## src/rtl/regfile_read_port.sv

```systemverilog
// Two-read / one-write register file with write-to-read bypass and a
// per-register busy scoreboard that stalls operand reads of pending writebacks.
module regfile_read_port #(
    parameter int unsigned DATA_WIDTH = 32,
    parameter int unsigned ADDR_WIDTH = 5
) (
    input  logic                  clock,
    input  logic                  reset_n,
    input  logic                  w_enable,
    input  logic [ADDR_WIDTH-1:0] w_addr,
    input  logic [DATA_WIDTH-1:0] w_data,
    input  logic                  issue_valid,
    input  logic [ADDR_WIDTH-1:0] issue_addr,
    input  logic                  r_req,
    input  logic [ADDR_WIDTH-1:0] r_addr_a,
    input  logic [ADDR_WIDTH-1:0] r_addr_b,
    output logic                  r_valid,
    output logic [DATA_WIDTH-1:0] r_data_a,
    output logic [DATA_WIDTH-1:0] r_data_b,
    output logic                  stall
);

    localparam int unsigned NUM_REGS = 2 ** ADDR_WIDTH;

    logic [DATA_WIDTH-1:0] mem_q [NUM_REGS];
    logic [DATA_WIDTH-1:0] mem_d [NUM_REGS];
    logic [NUM_REGS-1:0]   busy_q;
    logic [NUM_REGS-1:0]   busy_d;
    logic                  r_valid_q;
    logic                  r_valid_d;
    logic [DATA_WIDTH-1:0] r_data_a_q;
    logic [DATA_WIDTH-1:0] r_data_a_d;
    logic [DATA_WIDTH-1:0] r_data_b_q;
    logic [DATA_WIDTH-1:0] r_data_b_d;

    logic                  w_live;
    logic                  bypass_a;
    logic                  bypass_b;
    logic                  rd_fire;
    logic [DATA_WIDTH-1:0] rd_val_a;
    logic [DATA_WIDTH-1:0] rd_val_b;

    // Operand selection, bypass detection and scoreboard stall (pre-issue busy view)
    always_comb begin
        w_live   = w_enable && (w_addr != '0);
        bypass_a = w_live && (w_addr == r_addr_a);
        bypass_b = w_live && (w_addr == r_addr_b);
        stall    = r_req && ((busy_q[r_addr_a] && !bypass_a) ||
                             (busy_q[r_addr_b] && !bypass_b));
        rd_fire  = r_req && !stall;

        if (r_addr_a == '0) begin
            rd_val_a = '0;
        end else if (bypass_a) begin
            rd_val_a = w_data;
        end else begin
            rd_val_a = mem_q[r_addr_a];
        end

        if (r_addr_b == '0) begin
            rd_val_b = '0;
        end else if (bypass_b) begin
            rd_val_b = w_data;
        end else begin
            rd_val_b = mem_q[r_addr_b];
        end
    end

    // Next state: writeback updates storage and clears busy; issue sets busy last so it wins
    always_comb begin
        mem_d      = mem_q;
        busy_d     = busy_q;
        r_valid_d  = rd_fire;
        r_data_a_d = r_data_a_q;
        r_data_b_d = r_data_b_q;

        if (w_live) begin
            mem_d[w_addr]  = w_data;
            busy_d[w_addr] = 1'b0;
        end
        if (issue_valid && (issue_addr != '0)) begin
            busy_d[issue_addr] = 1'b1;
        end
        if (rd_fire) begin
            r_data_a_d = rd_val_a;
            r_data_b_d = rd_val_b;
        end
    end

    // State and output registers
    always_ff @(posedge clock or negedge reset_n) begin
        if (!reset_n) begin
            for (int i = 0; i < int'(NUM_REGS); i++) begin
                mem_q[i] <= '0;
            end
            busy_q     <= '0;
            r_valid_q  <= 1'b0;
            r_data_a_q <= '0;
            r_data_b_q <= '0;
        end else begin
            for (int i = 0; i < int'(NUM_REGS); i++) begin
                mem_q[i] <= mem_d[i];
            end
            busy_q     <= busy_d;
            r_valid_q  <= r_valid_d;
            r_data_a_q <= r_data_a_d;
            r_data_b_q <= r_data_b_d;
        end
    end

    assign r_valid  = r_valid_q;
    assign r_data_a = r_data_a_q;
    assign r_data_b = r_data_b_q;

endmodule

```

## config.mk

```make
export PLATFORM = asap7
export DESIGN_NAME = regfile_read_port
export DESIGN_NICKNAME = d
export VERILOG_FILES = /design/src/rtl/regfile_read_port.sv
export SDC_FILE = /design/constraint.sdc
export NUM_CORES = 2
export LEC_CHECK = 0
export BUFFER_PORTS_ARGS = -buffer_cell BUFx2_ASAP7_75t_R
export CAP_MARGIN = 5
export CORE_AREA = 1 1 61.4 37.5
export CORNER = BC
export DETAILED_ROUTE_END_ITERATION = 8
export DIE_AREA = 0 0 62.4 38.5
export HOLD_SLACK_MARGIN = 15.0
export PLACE_DENSITY = 0.66
export SETUP_SLACK_MARGIN = 2.0
export SYNTH_ARGS = -nofsm -noshare
export SYNTH_HDL_FRONTEND = slang
export SYNTH_SLANG_ARGS = --single-unit
```

## constraint.sdc

```tcl
# times in ps, capacitances in fF
create_clock -name clock -period 920 [get_ports clock]
set_clock_uncertainty 10 [all_clocks]
set_input_delay 184 -clock clock [delete_from_list [all_inputs] [get_ports clock]]
set_output_delay 184 -clock clock [all_outputs]
set_load 0.5 [all_outputs]
```

* After elaboration in Yosys (flattened, before gate mapping)
Index checks and enable logic that the tools add are counted.
** Storage, ports and cells
- Word-level logic and storage cells :: 96
- Output and inout port bits :: 66
- Register bits after elaboration :: 1121
** Operators by class
- Bitwise logic cells :: 6
- Mux-type cells :: 23
- Order comparisons :: 10
- Reductions and logical operators :: 19
- Equality and inequality tests :: 2
** Operators with widths (count)
- $bwmux W1024 :: 1
- $mux W32 :: 11
- $bmux W32 S5 :: 2
- $demux W32 S5 :: 1
- $and A32 B32 Y32 :: 1
- $not A32 Y32 :: 1
- $or A32 B32 Y32 :: 1
- $lt A5 B6 Y1 const B :: 4
- $ge A6 B6 Y1 const B :: 3
- $not A5 Y6 :: 3
- $logic_and A1 B1 Y1 :: 11
- $bmux W1 S5 :: 2
- $demux W1 S5 :: 2
- $eq A5 B5 Y1 :: 2
- $ge A5 B1 Y1 const B :: 2
- $logic_not A5 Y1 :: 2
- $reduce_bool A5 Y1 :: 2
- $lt A6 B1 Y1 const B :: 1
- $mux W1 :: 4
- $logic_not A1 Y1 :: 3
- $logic_or A1 B1 Y1 :: 1

* Logic depth before layout (Yosys ltp)
- Word-level depth :: 9
- Mapped depth :: 13
- Mapped depth without buffers :: 7

* Least setup slack after synthesis
Ideal clock, no wire load.
- Kind :: input -> output
- Start point :: input r_addr_b[1]
- End point :: output stall
- Data arrival time :: 383.7 ps
- Cell stages on the path :: 11
- Slack :: 342.3 ps
- Cells stage by stage :: BUFx6f BUFx6f NAND2x1 OA211x2 OA211x2 OR4x1 OA211x2 BUFx6f BUFx12f BUFx6f OA21x2
** Between the ends
- Word-level cells in the longest chain between the ends :: 6
- Elaborated cells between the ends (all ways) :: 8
- Those cells by class :: eq/ne: 1; mux: 2; reduce/logical: 5
** RTL lines
- start, declared :: RTL line 16 : input logic [ADDR_WIDTH-1:0] r_addr_b,
- branches (longest 3 deep; another with $bmux W1 S5)
- $logic_and A1 B1 Y1 (*) :: RTL line 49 : (busy_q[r_addr_b] && !bypass_b));
- $logic_or A1 B1 Y1 (*) :: RTL line 48 : stall = r_req && ((busy_q[r_addr_a] && !bypass_a) ||
- $logic_and A1 B1 Y1 (*) :: RTL line 48
- end, declared :: RTL line 20 : output logic stall
Mark *: on every way between the ends. The select of a mux whose other input is x is not followed.

* Worst setup path after layout
- Start point :: input r_addr_a[0]
- End point :: output stall
** Between the ends
- Word-level cells in the longest chain between the ends :: 6
- Elaborated cells between the ends (all ways) :: 8
- Those cells by class :: eq/ne: 1; mux: 2; reduce/logical: 5
** RTL lines
- start, declared :: RTL line 15 : input logic [ADDR_WIDTH-1:0] r_addr_a,
- branches (longest 3 deep; another with $bmux W1 S5)
- $logic_and A1 B1 Y1 (*) :: RTL line 48
- $logic_or A1 B1 Y1 (*) :: RTL line 48
- $logic_and A1 B1 Y1 (*) :: RTL line 48
Marked as above.

==> results.md <==
* Outcome: finished, violations left
* Failing checks: max-slew violations
* Layout Cells excl Fill at 8,671
* Post-CTS sizing at 0
* Total routed wirelength at 33,800 um
* Hold Slack at 29.3 ps
* Ys flop type: DFFASRHQNx1
* Top Ports at 123
* PortBufs at 122
* Drt first-iter violations at 2,686
* Internal cell power at 0.00414 W
* Switching pwr at 0.00208 W
* CTS sink cnt at 1,088
* GR Util All Layers at 0.163
* Share of power burned in registers at 0.430
* Worst Hold Depth at 1
* Die area at 2400 um^2
* Setup Buffers After CTS at 0
* Normalized max-slew margin at -0.0300
* Routed WL per cell at 3.90 um
* CTS tree: built
* Power, Total at 0.00622 W
* Remaining global-route overflow at 0
* Routed Antenna Nets at 0
* Max-slew violation count at 23
* Startpoint types: primary input
* Post-DP HPWL at 20,400 um
* Final min period at 716 ps
* Share of cells above drive strength 1 at 0.213
* Initial Util at 0.458
* FFs w/ async S/R, synth at 1.00
* Post-route DRC at 0
* FMAX at 1400 MHz
* Row Count at 134
* H-tree depth at 2
* Critical Path Sink Type: output port
* Cell area after synthesis at 1000 um^2
* DIE WIDTH at 62.4 um
* Die height at 38.5 um
* Worst Hold End: busy_q[24]
* Hold WC Path Type: reg -> reg
* Register area share after synthesis at 0.412
* FF-to-FF Start: busy_q[31]
* Setup ws final at 204 ps
* Worst skew pair latency at 85 ps
* Hold buffer count at cts at 0
* Multi-input gate area at 505 um^2
* Storage cell area at 412 um^2
* # fillers at 10,900
* P_leak at 526 nW
* Nets at 8,284
* Critical register-to-register path endpoint: r_data_a[10]
* Crit-path max FO at 40
* Final TNS setup at 0 ps
* Peak supply drop at 2450 uV
* CTS clock-pin slew for the worst setup and hold paths at 15 ps
* Via/cell ratio at 9.27
* Library cells used by synthesis at 35
* Commonest non-fill, non-tap cell in the layout: AO21x1
* # setup viols final at 0
* Final hold vios at 0
* Post-synthesis register bit count at 1,088
* GP Congestion at 0.616
* Routed vias at 80,400
* Vias in the first global route at 64,600
* MaxCap Viol Count at 0
* Placeable Area at 2180 um^2
* Syn avg cell area at 0.132 um^2
* RSZ-0062 raised after global routing: false
* Setup CP Type: in -> out
* Root Driver: BUFx16f
* Commonest non-fill, non-tap cells in the layout: 1,288 x AO21x1, 1,088 x DFFASRHQNx1, 1,088 x TIEHIx1
* Clock Power Share at 0.245
* Syn. warnings at 1
* Reg2reg setup slack at 515 ps
* Worst R2R Path Depth at 9
* Period utilization at 0.778
* HP Start: busy_q[24]
* Total CTS buffers at 52
* CP required at 726 ps
* Data arrival, critical path at 522 ps
* Worst Tran Pin Value at 330 ps
* Clk buf depth at 3
* Combinational share of power at 0.325
* Placed Cells at 8,572
* Cell Pwr Density at 5890 nW/um^2
* First-pass GRT wire length at 46,300 um
* Post-Synthesis Cells at 7,592
* Setup Slack @ Placement at 233 ps
* Largest net degree at the start of global routing at 115
* Sw Share at 0.334
* Total iterations of the first detailed-routing run at 5
* Area grow syn2layout at 5.50%
* Ant. Diodes at 0
[power by group through the flow]
stage / combinational, W / sequential [W] / clock [W]
final: 0.00202 / 0.00267 / 0.00153
after global routing: 0.00209 / 0.00269 / 0.00157
after CTS: 0.00198 / 0.00267 / 0.00152
after detailed placement: 0.00197 / 0.00270 / 0
after global placement: 0.00196 / 0.00270 / 0
after floorplan: 0.00166 / 0.00264 / 0
[synth_stat cells, types with 32 or more instances]
cell	number	area (um^2)
AND2x2	234	20.5
AND3x1	44	3.85
AO21x1	1288	113
AO221x1	80	11.7
AO32x1	55	6.42
AO33x2	38	5.54
AOI211x1	33	5.77
AOI21x1	60	7.00
BUFx2	708	51.6
BUFx3	33	2.89
DFFASRHQNx1	1088	412
INVx1	621	27.2
NAND2x1	861	75.3
NOR2x1	926	81.0
OA211x2	735	85.7
OA21x2	164	16.7
OA31x2	81	17.7
OAI21x1	118	13.8
OAI22x1	32	4.67
OR2x2	107	9.36
OR3x1	172	15.0
OR4x1	49	5.00
[area by class of cell]
class,instances,area share
clock buffers,81,0.0251
clock inverters,13,0.00130
inverters,622,0.0259
multi-input cells,5126,0.478
flip-flops and latches,1088,0.391
well taps,404,0.0112
tie cells,1088,0.0451
repair buffers,249,0.0227
[sequential cells by signal, summed over array words and instances, names as in the netlist]
signal	cells
mem_q	992
r_data_b	32
busy_q	31
r_data_a	32
r_valid	1
[metrics by stage]
step	utilization	cell area (um^2)
after floorplan	-	1050
after global placement	0.470	1030
after detailed placement	0.470	1030
after CTS	0.483	1050
after global routing	0.484	1060
final	0.484	1060
[worst max-delay path by stage]
| stage | startpoint | slack (ps) | cells past startpoint | to |
|---|---|---|---|---|
| after floorplan | r_addr_b[1] | 342 | 11 | stall |
| after global placement | r_addr_a[1] | 229 | 8 | stall |
| after detailed placement | r_addr_a[1] | 233 | 8 | stall |
| after CTS | r_addr_a[1] | 235 | 8 | stall |
| after global routing | r_addr_a[0] | 206 | 9 | stall |
| final | r_addr_a[0] | 204 | 9 | stall |
[logic make-up (layout without fill, tap and decap cells)]
kind of cell,Yosys count,in the layout,share of synthesized area
AO/OA/AOI/OAI,2706,2706,0.291
AND/OR/NAND/NOR,2410,2410,0.212
buffers and inverters,1377,965,0.0841
flip-flops,1088,1088,0.412
XOR/XNOR,10,10,0.00160
other,1,1088,0.0000437
[critical path, cell delays in order]
cell and delay [ps]:
BUFx8 16, INVx3 82, BUFx3 52, NAND2x1 9, OA211x2 29, OR4x1 27
AND4x2 17, OA21x2 21, BUFx2 15
[routing by layer]
| metal | routed length (um) | global-route usage | part of all wire | vias up |
|---|---|---|---|---|
| M7 | 3 | 0 | 0.000089 | - |
| M6 | 263 | 0.00944 | 0.0078 | 4 |
| M5 | 806 | 0.0240 | 0.024 | 99 |
| M4 | 7660 | 0.105 | 0.23 | 675 |
| M3 | 14100 | 0.283 | 0.42 | 8905 |
| M2 | 11000 | 0.391 | 0.32 | 44700 |
| M1 | - | - | - | 26000 |
(Power assumes the default switching activity.)
